### src/rtl/dram_cache_lookup_pkg.sv
// rtl/dram_cache_lookup_pkg.sv - shared widths, tag-word layout and lookup FSM states
package dram_cache_lookup_pkg;
    localparam int ADDR_W        = 64;
    localparam int DATA_W        = 512;
    localparam int TAG_S         = 64;
    localparam int INDEX_W       = 26;
    localparam int OFFSET_W      = 6;
    localparam int BLANK_W       = 30;
    localparam int TAG_VALID_BIT = 63;
    localparam int TAG_DIRTY_BIT = 62;
    localparam int TAG_MSB       = 61;
    localparam int TAG_LSB       = 30;
    localparam int TAG_W         = TAG_MSB - TAG_LSB + 1;

    typedef enum logic [1:0] {
        ST_IDLE,
        ST_AR,
        ST_R,
        ST_RSP
    } state_t;
endpackage

### src/rtl/dram_cache_tag_cmp.sv
// rtl/dram_cache_tag_cmp.sv - combinational tag-word compare producing hit and dirty
module dram_cache_tag_cmp
    import dram_cache_lookup_pkg::*;
(
    input  logic [TAG_S-1:0]  i_tag_word,
    input  logic [ADDR_W-1:0] i_addr,
    output logic              o_hit,
    output logic              o_dirty
);
    // Blank tag bits and index/offset address bits take no part in the compare
    logic w_unused;
    assign w_unused = ^{i_tag_word[BLANK_W-1:0], i_addr[ADDR_W-TAG_W-1:0]};

    assign o_hit   = i_tag_word[TAG_VALID_BIT] &&
                     (i_tag_word[TAG_MSB:TAG_LSB] == i_addr[ADDR_W-1:ADDR_W-TAG_W]);
    assign o_dirty = o_hit && i_tag_word[TAG_DIRTY_BIT];
endmodule

### src/rtl/dram_cache_lookup.sv
// rtl/dram_cache_lookup.sv - single-outstanding DRAM cache tag lookup over a read channel
module dram_cache_lookup
    import dram_cache_lookup_pkg::*;
#(
    parameter int ID_W = 16,
    parameter int ID   = 1
) (
    input  logic                  clk,
    input  logic                  rst,
    input  logic                  req_valid,
    output logic                  req_ready,
    input  logic [ADDR_W-1:0]     req_addr,
    output logic                  rsp_valid,
    input  logic                  rsp_ready,
    output logic                  rsp_hit,
    output logic                  rsp_dirty,
    output logic [DATA_W-1:0]     rsp_data,
    output logic [31:0]           hit_cnt_o,
    output logic [31:0]           miss_cnt_o,
    output logic [ID_W-1:0]       arid_o,
    output logic [ADDR_W-1:0]     araddr_o,
    output logic                  arvalid_o,
    input  logic                  arready_i,
    input  logic [TAG_S+DATA_W-1:0] rdata_i,
    input  logic                  rvalid_i,
    output logic                  rready_o
);
    state_t              r_state;
    state_t              w_state_nxt;
    logic [ADDR_W-1:0]   r_addr;
    logic                r_hit;
    logic                r_dirty;
    logic [DATA_W-1:0]   r_data;
    logic [31:0]         r_hit_cnt;
    logic [31:0]         r_miss_cnt;
    logic                w_hit;
    logic                w_dirty;
    logic                w_capture;

    dram_cache_tag_cmp u_tag_cmp (
        .i_tag_word (rdata_i[DATA_W +: TAG_S]),
        .i_addr     (r_addr),
        .o_hit      (w_hit),
        .o_dirty    (w_dirty)
    );

    always_comb begin
        w_state_nxt = r_state;
        req_ready   = 1'b0;
        arvalid_o   = 1'b0;
        rready_o    = 1'b0;
        rsp_valid   = 1'b0;
        w_capture   = 1'b0;
        case (r_state)
            ST_IDLE: begin
                req_ready = !rst;
                if (req_valid) w_state_nxt = ST_AR;
            end
            ST_AR: begin
                arvalid_o = 1'b1;
                if (arready_i) w_state_nxt = ST_R;
            end
            ST_R: begin
                rready_o = 1'b1;
                if (rvalid_i) begin
                    w_capture   = 1'b1;
                    w_state_nxt = ST_RSP;
                end
            end
            ST_RSP: begin
                rsp_valid = 1'b1;
                if (rsp_ready) w_state_nxt = ST_IDLE;
            end
            default: w_state_nxt = ST_IDLE;
        endcase
    end

    always_ff @(posedge clk) begin
        if (rst) begin
            r_state    <= ST_IDLE;
            r_addr     <= '0;
            r_hit      <= 1'b0;
            r_dirty    <= 1'b0;
            r_data     <= '0;
            r_hit_cnt  <= '0;
            r_miss_cnt <= '0;
        end else begin
            r_state <= w_state_nxt;
            if (r_state == ST_IDLE && req_valid) r_addr <= req_addr;
            if (w_capture) begin
                r_hit   <= w_hit;
                r_dirty <= w_dirty;
                r_data  <= w_hit ? rdata_i[DATA_W-1:0] : '0;
                // Counters stick at all-ones instead of wrapping
                if (w_hit) begin
                    if (r_hit_cnt != '1) r_hit_cnt <= r_hit_cnt + 32'd1;
                end else begin
                    if (r_miss_cnt != '1) r_miss_cnt <= r_miss_cnt + 32'd1;
                end
            end
        end
    end

    assign rsp_hit    = r_hit;
    assign rsp_dirty  = r_dirty;
    assign rsp_data   = r_data;
    assign hit_cnt_o  = r_hit_cnt;
    assign miss_cnt_o = r_miss_cnt;
    assign araddr_o   = {r_addr[ADDR_W-1:OFFSET_W], {OFFSET_W{1'b0}}};
    assign arid_o     = ID_W'(ID);
endmodule

### config.mk
export PLATFORM = asap7
export DESIGN_NAME = dram_cache_lookup
export DESIGN_NICKNAME = d
export VERILOG_FILES = /design/src/rtl/dram_cache_lookup_pkg.sv /design/src/rtl/dram_cache_tag_cmp.sv /design/src/rtl/dram_cache_lookup.sv
export SDC_FILE = /design/constraint.sdc
export NUM_CORES = 1
export LEC_CHECK = 0
export ABC_AREA = 1
export ABC_CLOCK_PERIOD_IN_PS = 641
export BUFFER_PORTS_ARGS = -buffer_cell BUFx2_ASAP7_75t_R
export CAP_MARGIN = 10
export CORE_AREA = 0.5 0.5 43.7 43.9
export CORNER = WC
export DETAILED_ROUTE_END_ITERATION = 7
export DIE_AREA = 0 0 44.2 44.4
export MAX_ROUTING_LAYER = M5
export PLACE_DENSITY_LB_ADDON = 0.05
export REMOVE_ABC_BUFFERS = 1
export SLEW_MARGIN = 20
export SYNTH_ARGS = -nofsm -noshare
export SYNTH_HDL_FRONTEND = slang
export SYNTH_SLANG_ARGS = --single-unit
### constraint.sdc
# times in ps, capacitances in fF
create_clock -name clk -period 641 [get_ports clk]
set_clock_uncertainty 5 [all_clocks]
set_input_delay 128.2 -clock clk [delete_from_list [all_inputs] [get_ports clk]]
set_output_delay 128.2 -clock clk [all_outputs]
set_load 2 [all_outputs]
==> flow_metrics.py, run 1 <==
metrics = {
    "cts": {
        "ctsHoldBuffers": 0,
        "clock_latency_ps": 126,
        "cts.sinks": 638,
        "htree_levels": 2,
        "clkTransAtPathRegs_ps": 23,
        "cts_made_buffers": 43,
        "cts_tree": "done",
        "ctsLongestPathBuffers": 3,
        "cts_root_buffer": "BUFx16f",
    },
    "timing": {
        "rsz0062_at_grt": "no",
        "relSlewSlack_pct": 20.6,
        "worst_hold_slack_ps": 31.4,
        "min_period_over_period_pct": 91.0,
        "finalMaxSlewViolations": 0,
        "setup_violations": 0,
        "fmax_mhz": 1710,
        "worstMarginPinSlew_ps": 254,
        "period_minus_slack_ps": 583,
        "hold_viol": 0,
        "finalWorstSetupSlack_ps": 57.6,
    },
    "critical_path": {
        "cp_max_fo": 12,
        "critPathRequiredTime_ps": 508,
        "cp_top_family": "buffers and inverters",
        "crit_arrival_ps": 450,
        "path_cells": "INVx3 > NAND2x2 > INVx6 > BUFx2",
        "path_class": "flip-flop to output pin",
        "r2r_cells": 12,
        "critPathMaxStageDelay_ps": 113,
        "critPathCaptureType": "output pin",
        "r2r_setup_slack_ps": 70,
        "critPathSlowestCell": "DFFHQNx1",
        "regToRegEndpoint": "miss_cnt_o[25]",
        "r2r-start": "miss_cnt_o[0]",
        "crit_buf_inv": 3,
        "startpoint_type": "flip-flop",
    },
    "logic_synthesis": {
        "netlist_instances": 3855,
        "syn_area_per_cell_um2": 0.121,
        "synthArstFlopShare_pct": 0,
        "synth_cell_types": 31,
        "synthesis.area_um2": 466,
        "synth_ff_type": "DFFHQNx1",
        "yosys_warnings": 1,
        "ys_seq_area_share_pct": 39.9,
        "ys_ff_latch": 638,
    },
    "floorplan": {
        "dieArea_um2": 1960,
        "coreArea_um2": 1860,
        "initial_core_util_pct": 25.0,
        "ioPinCount": 1308,
        "row_count": 160,
        "die_h_um": 44.4,
        "fp.dieW_um": 44.2,
    },
    "power": {
        "power.density_nw_per_um2": 3770,
        "seq_power_share_pct": 44.1,
        "switching_share_pct": 24.0,
        "pwr-share-comb_pct": 11.7,
        "vdd_ir_drop_max_mv": 2.37,
        "clock_power_share_pct": 44.2,
        "p_int_uw": 1650,
        "power_switching_uw": 524,
        "p_leak_uw": 8.11,
    },
    "cells_and_area": {
        "num_antenna_cells": 0,
        "final_common_cell": "BUFx2",
        "nFillCells": 9482,
        "area_delta_synth_final_pct": 23.7,
        "mostFrequentLayoutCells": "BUFx2, INVx1, DFFHQNx1",
        "register_area_um2": 186,
        "nets": 5551,
        "drive_above_1_share_pct": 32.5,
        "multi_input_area_um2": 223,
    },
    "flow_run": {
        "cap_viol_max_count": 0,
    },
    "routing": {
        "drt_iter0_drc": 480,
        "vias": 35964,
        "route.detailed.drc": 0,
        "avgViaCountPerCell": 6.74,
        "m2_length_um": 6080,
        "wl_per_cell_um": 3.21,
        "wl_m3_um": 6840,
        "drt.antenna.violating_nets": 0,
        "wl_um": 17100,
        "dr_wl_m4_um": 2450,
        "dr.pass1.iters": 4,
    },
    "hold_path": {
        "whs_endpoint": "rsp_data[151]",
        "min_path_type": "primary input to flip-flop",
        "min_path_cells": 3,
        "hold_start": "rdata_i[151]",
    },
    "grt": {
        "grt_first_pass_wirelength_um": 23400,
        "grt_usage_pct": 13.0,
        "grt_pass1_vias": 34461,
        "overflow": 0,
        "grt_max_degree": 89,
    },
    "outcome": {
        "status": "finished clean",
    },
    "place": {
        "dp_slack_ps": 30.8,
        "portBuffers": 1249,
        "gp_congestion": 0.627,
        "hpwl_um": 12900,
    },
}
==> per-stage QoR <==
stage	area [um2]	TNS, ps	instances	total power, uW	util (%)
floorplan	440	-1649930	3508	1090	-
global placement	553	0	5255	1250	29.7
detailed placement	553	0	5255	1250	29.7
CTS	575	0	5326	2200	30.9
global route	577	0	5332	2240	31.0
finish	577	0	5332	2180	31.0
==> worst register-to-register path, stage by stage (launching register included) <==
cell	delay, ps
DFFHQNx1	99
NOR2x2	40
NAND2x2	37
NOR2x2	40
NAND2x2	39
NOR2x2	43
NAND3x2	44
INVx1	18
AND2x2	38
NOR2x2	35
BUFx5	64
NAND2x1	25
AOI21x1	19
==> layer usage <==
layer	GRT usage [%]	part of all wire, %
M2	19.8	35
M3	17.1	40
M4	7.26	14
M5	5.91	10
M6	-	0
M7	-	0
==> worst max path at each step <==
stage                      start             to  slack, ps  cells after the start
global route          r_state[0]       rready_o         15                      3
detailed placement  rdata_i[553]  rsp_data[324]         31                     11
finish                r_state[1]       rready_o         58                      4
CTS                   r_state[1]       rready_o          8                      4
floorplan             r_state[1]    rsp_data[0]      -3193                      6
global placement    rdata_i[553]  rsp_data[151]         35                     11
==> flip-flops by register name (all words and copies together) (netlist names) <==
name,cells
miss_cnt_o,32
r_state,2
rsp_dirty,1
rsp_hit,1
hit_cnt_o,32
rsp_data,512
r_addr,58
==> synthesized netlist by cell type (all sizes together), types with 2 or more instances <==
master	n	share of area [%]
INV	669	6.3
DFFHQN	638	40
NAND2	601	11
AOI21	576	14
AO21	513	9.6
BUF	367	5.9
OAI21	79	2.0
NOR2	76	1.5
XOR2	72	2.5
OA211	59	1.5
OR4	58	1.3
NAND3	52	1.8
AND3	43	0.81
AND2	20	0.38
NOR3	9	0.31
XNOR2	5	0.17
OR3	4	0.075
AND4	3	0.066
AOI22	2	0.063
OA21	2	0.044
OAI22	2	0.063
OR2	2	0.038
==> kinds of logic after synthesis <==
group                  count (synthesis)  share of synthesized area [%]
AO/OA/AOI/OAI                       1234                           27.7
AND/OR/NAND/NOR                      868                           17.5
flip-flops                           638                           39.9
buffers and inverters               1036                           12.2
other                                  2                         0.0188
XOR/XNOR                              77                           2.65
==> power groups by stage <==
stage          logic [uW]  clock network (uW)  registers [uW]
6_report              256                 962             960
3_3_place_gp          258                   0             990
5_1_grt               273                1010             960
2_1_floorplan         101                   0             989
4_1_cts               258                 979             960
3_5_place_dp          257                   0             990
==> cell type report <==
cell class              count  share of cell area (%)
well taps                 401                    2.03
multi-input cells        2179                    38.7
clock buffers              69                    3.86
repair buffers           1350                    17.8
inverters                 669                    5.11
clock inverters             2                  0.0253
repair inverters            2                  0.0303
flip-flops and latches    638                    32.2
tie cells                  22                   0.167
==> repair_timing <==
item | in CTS | in global routing
setup endpoints to repair | 1 | 1
endpoints found under the hold margin | 0 | 0
setup buffers | 0 | 0
resized for setup | 1 | 2
gates cloned | 0 | 2
Note: power is estimated with default switching activity, not from simulation.
==> run 2, diff against run 1 <==
--- a/config.mk
+++ b/config.mk
@@ -5,14 +5,13 @@
 export SDC_FILE = /design/constraint.sdc
 export NUM_CORES = 1
 export LEC_CHECK = 0
-export ABC_AREA = 1
 export ABC_CLOCK_PERIOD_IN_PS = 641
 export BUFFER_PORTS_ARGS = -buffer_cell BUFx2_ASAP7_75t_R
 export CAP_MARGIN = 10
-export CORE_AREA = 0.5 0.5 43.7 43.9
+export CORE_AREA = 0.5 0.5 43.8 44
 export CORNER = WC
 export DETAILED_ROUTE_END_ITERATION = 7
-export DIE_AREA = 0 0 44.2 44.4
+export DIE_AREA = 0 0 44.3 44.5
 export MAX_ROUTING_LAYER = M5
 export PLACE_DENSITY_LB_ADDON = 0.05
 export REMOVE_ABC_BUFFERS = 1
==> flow_metrics.py, run 2 <==
metrics = {
    "place": {
        "portBuffers": 1249,
        "hpwl_um": 13200,
        "gp_congestion": 0.633,
    },
    "logic_synthesis": {
        "ys_ff_latch": 638,
        "synth-compound-area-share_pct": 17.1,
        "netlist_instances": 3724,
        "synth_common_cells": "INVx1, DFFHQNx1, AND3x1, AND2x2, OA21x2",
        "ys_seq_area_share_pct": 42.3,
        "yosys.area.top_type": "DFFHQNx1",
        "yosysTopAreaCellShare_pct": 42.3,
        "synth_area_leaders": "DFFHQNx1, OA21x2, AND3x1, AND2x2, INVx1",
        "synth_comb_area_leader": "simple AND/OR/NAND/NOR gates",
        "synthArstFlopShare_pct": 0,
        "synth_most_common_cell": "INVx1",
        "syn_area_per_cell_um2": 0.118,
        "yosys_warnings": 1,
        "synth_cell_types": 34,
        "synth_adder_area_share_pct": 0,
        "synth_xor_xnor_area_share_pct": 0.550,
        "synthesis.area_um2": 440,
        "synth-simple-area-share_pct": 27.3,
        "synth_ff_type": "DFFHQNx1",
    },
    "timing": {
        "rsz0062_at_grt": "no",
        "period_minus_slack_ps": 603,
        "min_period_over_period_pct": 94.1,
        "setup_violations": 0,
        "hold_viol": 0,
        "worstMarginPinSlew_ps": 242,
        "fmax_mhz": 1660,
        "relSlewSlack_pct": 24.3,
        "finalMaxSlewViolations": 0,
        "setup_tns_ps": 0,
    },
    "cts": {
        "clock_latency_ps": 124,
        "cts_setup_buffers": 0,
        "clkTransAtPathRegs_ps": 22,
        "htree_levels": 2,
        "cts_resized": 0,
        "cts_made_buffers": 44,
        "ctsHoldBuffers": 0,
        "cts_root_buffer": "BUFx16f",
        "cts_tree": "done",
        "cts.sinks": 638,
        "ctsLongestPathBuffers": 3,
    },
    "routing": {
        "drt_iter0_drc": 452,
        "wl_per_cell_um": 3.28,
        "vias": 34854,
        "drt.antenna.violating_nets": 0,
        "route.detailed.drc": 0,
        "dr.pass1.iters": 5,
        "avgViaCountPerCell": 6.68,
        "wl_um": 17100,
    },
    "cells_and_area": {
        "mostFrequentLayoutCells": "BUFx2, INVx1, DFFHQNx1",
        "largest_register_ffs": 512,
        "register_area_um2": 186,
        "nets": 5427,
        "num_antenna_cells": 0,
        "nFillCells": 9076,
        "utilization_pct": 29.6,
        "final_common_cell": "BUFx2",
        "drive_above_1_share_pct": 54.5,
        "multi_input_area_um2": 198,
        "area_delta_synth_final_pct": 25.7,
    },
    "critical_path": {
        "critPathRequiredTime_ps": 734,
        "crit_buf_inv": 2,
        "cpMostUsedCell": "BUFx6f",
        "r2r_setup_slack_ps": 38,
        "path_class": "flip-flop to flip-flop",
        "startpoint_type": "flip-flop",
        "cp_top_family": "simple AND/OR/NAND/NOR gates",
        "cp_max_fo": 30,
        "critPathCaptureType": "flip-flop",
        "critPathMaxStageDelay_ps": 113,
        "path_cells": "XNOR2x2 > OR4x1 > NOR3x1 > AND4x2 > BUFx6f > BUFx6f > AND3x1 > OA21x2",
        "crit_arrival_ps": 696,
        "critPathSlowestCell": "DFFHQNx1",
    },
    "floorplan": {
        "initial_core_util_pct": 23.6,
        "ioPinCount": 1308,
        "dieArea_um2": 1970,
        "row_count": 160,
        "die_h_um": 44.5,
        "fp.dieW_um": 44.3,
        "coreArea_um2": 1870,
    },
    "power": {
        "power.density_nw_per_um2": 3850,
        "seq_power_share_pct": 44.9,
        "p_leak_uw": 8.81,
        "switching_share_pct": 22.1,
        "power_switching_uw": 470,
        "pwr-share-comb_pct": 8.2,
        "clock_power_share_pct": 47.0,
        "vdd_ir_drop_max_mv": 2.99,
        "p_int_uw": 1650,
    },
    "grt": {
        "grt_first_pass_wirelength_um": 23100,
        "grt_pass1_vias": 32381,
        "overflow": 0,
        "grt_max_degree": 91,
        "grt_usage_pct": 12.9,
    },
    "outcome": {
        "status": "finished clean",
    },
    "flow_run": {
        "cap_viol_max_count": 0,
    },
    "hold_path": {
        "min_path_type": "primary input to flip-flop",
    },
}
run 2: cell count changes after synthesis, moves of 27 or more:
cell     before  now
NOR2x1       71   32
AOI21x1     576   10
OAI21x1      79   14
AO21x1      513   37
NAND2x1     599   76
XOR2x2       72    0
OA211x2      59   86
AND2x2       20  530
OR3x1         4   43
AND3x1       43  551
OA21x2        2  521
BUFx3        51    6
NAND3x1      51    6
BUFx2       313  370
run 2: path summary, 6_finish.rpt:
check | from | to | cells past startpoint
setup reg to reg | r_addr[53] | rsp_data[105] | 8
hold reg to reg | miss_cnt_o[12] | miss_cnt_o[12] | 1
hold / removal | req_addr[11] | r_addr[11] | 2
setup / recovery | r_addr[53] | rsp_data[105] | 8
run 2: cells by family (layout without fill, tap and decap cells):
group / count (synthesis) / count (layout)
flip-flops: 638 / 638
AND/OR/NAND/NOR: 1340 / 1340
AO/OA/AOI/OAI: 702 / 702
other: 2 / 22
buffers and inverters: 1027 / 2098
XOR/XNOR: 15 / 15
run 2: area by class of cell:
type / instances / share of cell area, %
multi-input cells: 2057 / 35.8
flip-flops and latches: 638 / 33.6
repair buffers: 1367 / 18.8
inverters: 651 / 5.15
clock buffers: 70 / 4.15
well taps: 401 / 2.11
clock inverters: 10 / 0.187
tie cells: 22 / 0.174
run 2: routing by layer:
layer	share of wire (%)	track usage [%]	wire, um	vias up
M1	-	-	-	13887
M2	37	20.3	6300	17976
M3	40	16.9	6830	2084
M4	13	6.42	2210	907
M5	10	6.11	1760	0
M6	0	-	0	0
M7	0	-	0	-
run 2: power by group through the flow:
| stage | Clock (uW) | Sequential (uW) | Combinational (uW) |
|---|---|---|---|
| 4_1_cts | 1020 | 955 | 178 |
| 3_5_place_dp | 0 | 986 | 177 |
| 5_1_grt | 1050 | 955 | 186 |
| 2_1_floorplan | 0 | 984 | 90.4 |
| 6_report | 999 | 955 | 174 |
| 3_3_place_gp | 0 | 986 | 178 |
run 2: stage by stage:
step / instances / hold WS (ps) / power [uW] / area [um2] / setup slack [ps]
2_1_floorplan: 3368 / 73.4 / 1070 / 414 / -2406
5_1_grt: 5216 / 36.0 / 2190 / 553 / 3.82
6_report: 5216 / 48.8 / 2130 / 553 / 38.0
3_3_place_gp: 5135 / 79.4 / 1160 / 529 / 4.59
3_5_place_dp: 5135 / 79.6 / 1160 / 529 / 1.69
4_1_cts: 5215 / 30.5 / 2150 / 553 / 27.7
==> run 3, diff against run 2 <==
--- a/config.mk
+++ b/config.mk
@@ -12,7 +12,6 @@
 export CORNER = WC
 export DETAILED_ROUTE_END_ITERATION = 7
 export DIE_AREA = 0 0 44.3 44.5
-export MAX_ROUTING_LAYER = M5
 export PLACE_DENSITY_LB_ADDON = 0.05
 export REMOVE_ABC_BUFFERS = 1
 export SLEW_MARGIN = 20
==> flow_metrics.py, run 3 (synthesized netlist as in run 2, its figures left out) <==
metrics = {
    "place": {
        "gp_congestion": 0.577,
        "placed_area_um2": 528,
        "dp_slack_ps": 2.93,
        "portBuffers": 1249,
        "hpwl_um": 13300,
    },
    "critical_path": {
        "critPathRequiredTime_ps": 732,
        "crit_arrival_ps": 680,
        "cp_max_fo": 19,
        "critPathCaptureType": "flip-flop",
        "startpoint_type": "flip-flop",
        "path_class": "flip-flop to flip-flop",
    },
    "timing": {
        "worstMarginPinSlew_ps": 233,
        "period_minus_slack_ps": 588,
        "min_period_over_period_pct": 91.8,
        "hold_viol": 0,
        "fmax_mhz": 1700,
        "rsz0062_at_grt": "no",
        "relSlewSlack_pct": 27.0,
        "setup_violations": 0,
        "finalWorstSetupSlack_ps": 52.6,
        "setup_tns_ps": 0,
        "finalMaxSlewViolations": 0,
    },
    "floorplan": {
        "row_count": 160,
        "coreArea_um2": 1870,
        "initial_core_util_pct": 23.6,
        "fp.dieW_um": 44.3,
        "ioPinCount": 1308,
        "die_h_um": 44.5,
        "dieArea_um2": 1970,
    },
    "grt": {
        "grt_pass1_vias": 32941,
        "overflow": 0,
        "grt_usage_pct": 9.99,
        "grt_max_degree": 107,
        "grt_first_pass_wirelength_um": 23200,
    },
    "cells_and_area": {
        "mostFrequentLayoutCells": "BUFx2, INVx1, DFFHQNx1",
        "multi_input_area_um2": 198,
        "final_common_cell": "BUFx2",
        "nFillCells": 9225,
        "area_delta_synth_final_pct": 25.5,
        "register_area_um2": 186,
        "drive_above_1_share_pct": 54.4,
        "largest_register_ffs": 512,
        "nets": 5423,
        "final_area_um2": 552,
        "num_antenna_cells": 0,
    },
    "outcome": {
        "status": "finished clean",
    },
    "routing": {
        "dr.pass1.iters": 5,
        "wl_um": 17100,
        "avgViaCountPerCell": 6.75,
        "drt.antenna.violating_nets": 0,
        "wl_per_cell_um": 3.28,
        "route.detailed.drc": 0,
        "drt_iter0_drc": 473,
        "vias": 35120,
    },
    "cts": {
        "clkTransAtPathRegs_ps": 24,
        "cts.sinks": 638,
        "cts_root_buffer": "BUFx16f",
        "clock_latency_ps": 126,
        "htree_levels": 2,
        "cts_setup_buffers": 0,
        "cts_made_buffers": 44,
        "ctsLongestPathBuffers": 3,
        "cts_resized": 0,
        "cts_tree": "done",
        "ctsHoldBuffers": 0,
    },
    "hold_path": {
        "min_path_type": "primary input to flip-flop",
    },
    "power": {
        "p_leak_uw": 8.77,
        "power.density_nw_per_um2": 3850,
        "vdd_ir_drop_max_mv": 2.94,
    },
    "flow_run": {
        "cap_viol_max_count": 0,
    },
}
run 3: cell count changes in the layout (fill, tap and decap cells not counted), sizes merged:
cell,previous run,this run
INV,660,655
BUF,1437,1431
run 3: critical path, stage by stage, from the launching register on:
cell	delay [ps]
DFFHQNx1	110
XNOR2x2	72
OR4x1	69
NOR3x1	24
AND4x2	69
BUFx6f	45
BUFx3	65
OR4x1	47
AND3x1	41
run 3: through the flow:
step	util [%]	power (uW)	hold WS, ps	cells
global route	29.6	2190	35.3	5205
finish	29.6	2130	47.9	5205
detailed placement	28.3	1160	78.5	5130
global placement	28.3	1160	78.5	5130
CTS	29.5	2150	29.3	5203
floorplan	-	1070	73.4	3368
run 3: area by class of cell:
| class | instances | share of cell area (%) |
|---|---|---|
| inverters | 651 | 5.16 |
| repair buffers | 1363 | 18.7 |
| flip-flops and latches | 638 | 33.7 |
| clock buffers | 68 | 4.17 |
| tie cells | 22 | 0.174 |
| multi-input cells | 2057 | 35.9 |
| well taps | 401 | 2.12 |
| clock inverters | 5 | 0.111 |
run 3: worst paths after layout:
check                      start             end  slack (ps)  depth (start not counted)
setup / recovery      r_addr[53]  miss_cnt_o[16]          53                          8
hold / removal      req_addr[27]      r_addr[27]          48                          2
setup reg to reg      r_addr[53]  miss_cnt_o[16]          53                          8
hold reg to reg   miss_cnt_o[31]  miss_cnt_o[31]          78                          1
run 3: layer usage:
layer | share of wire, % | wire [um] | GRT usage, %
M5 | 12 | 2000 | 7.00
M7 | 0.029 | 5 | 0
M4 | 13 | 2280 | 6.84
M6 | 0 | 0 | 0
M3 | 38 | 6510 | 16.2
M2 | 37 | 6300 | 20.2
run 3: report_power, final:
part | internal [uW] | switching, uW | leakage (uW)
registers | 943 | 10.4 | 1.61
logic | 78.9 | 88.0 | 6.64
clock network | 630 | 368 | 0.515
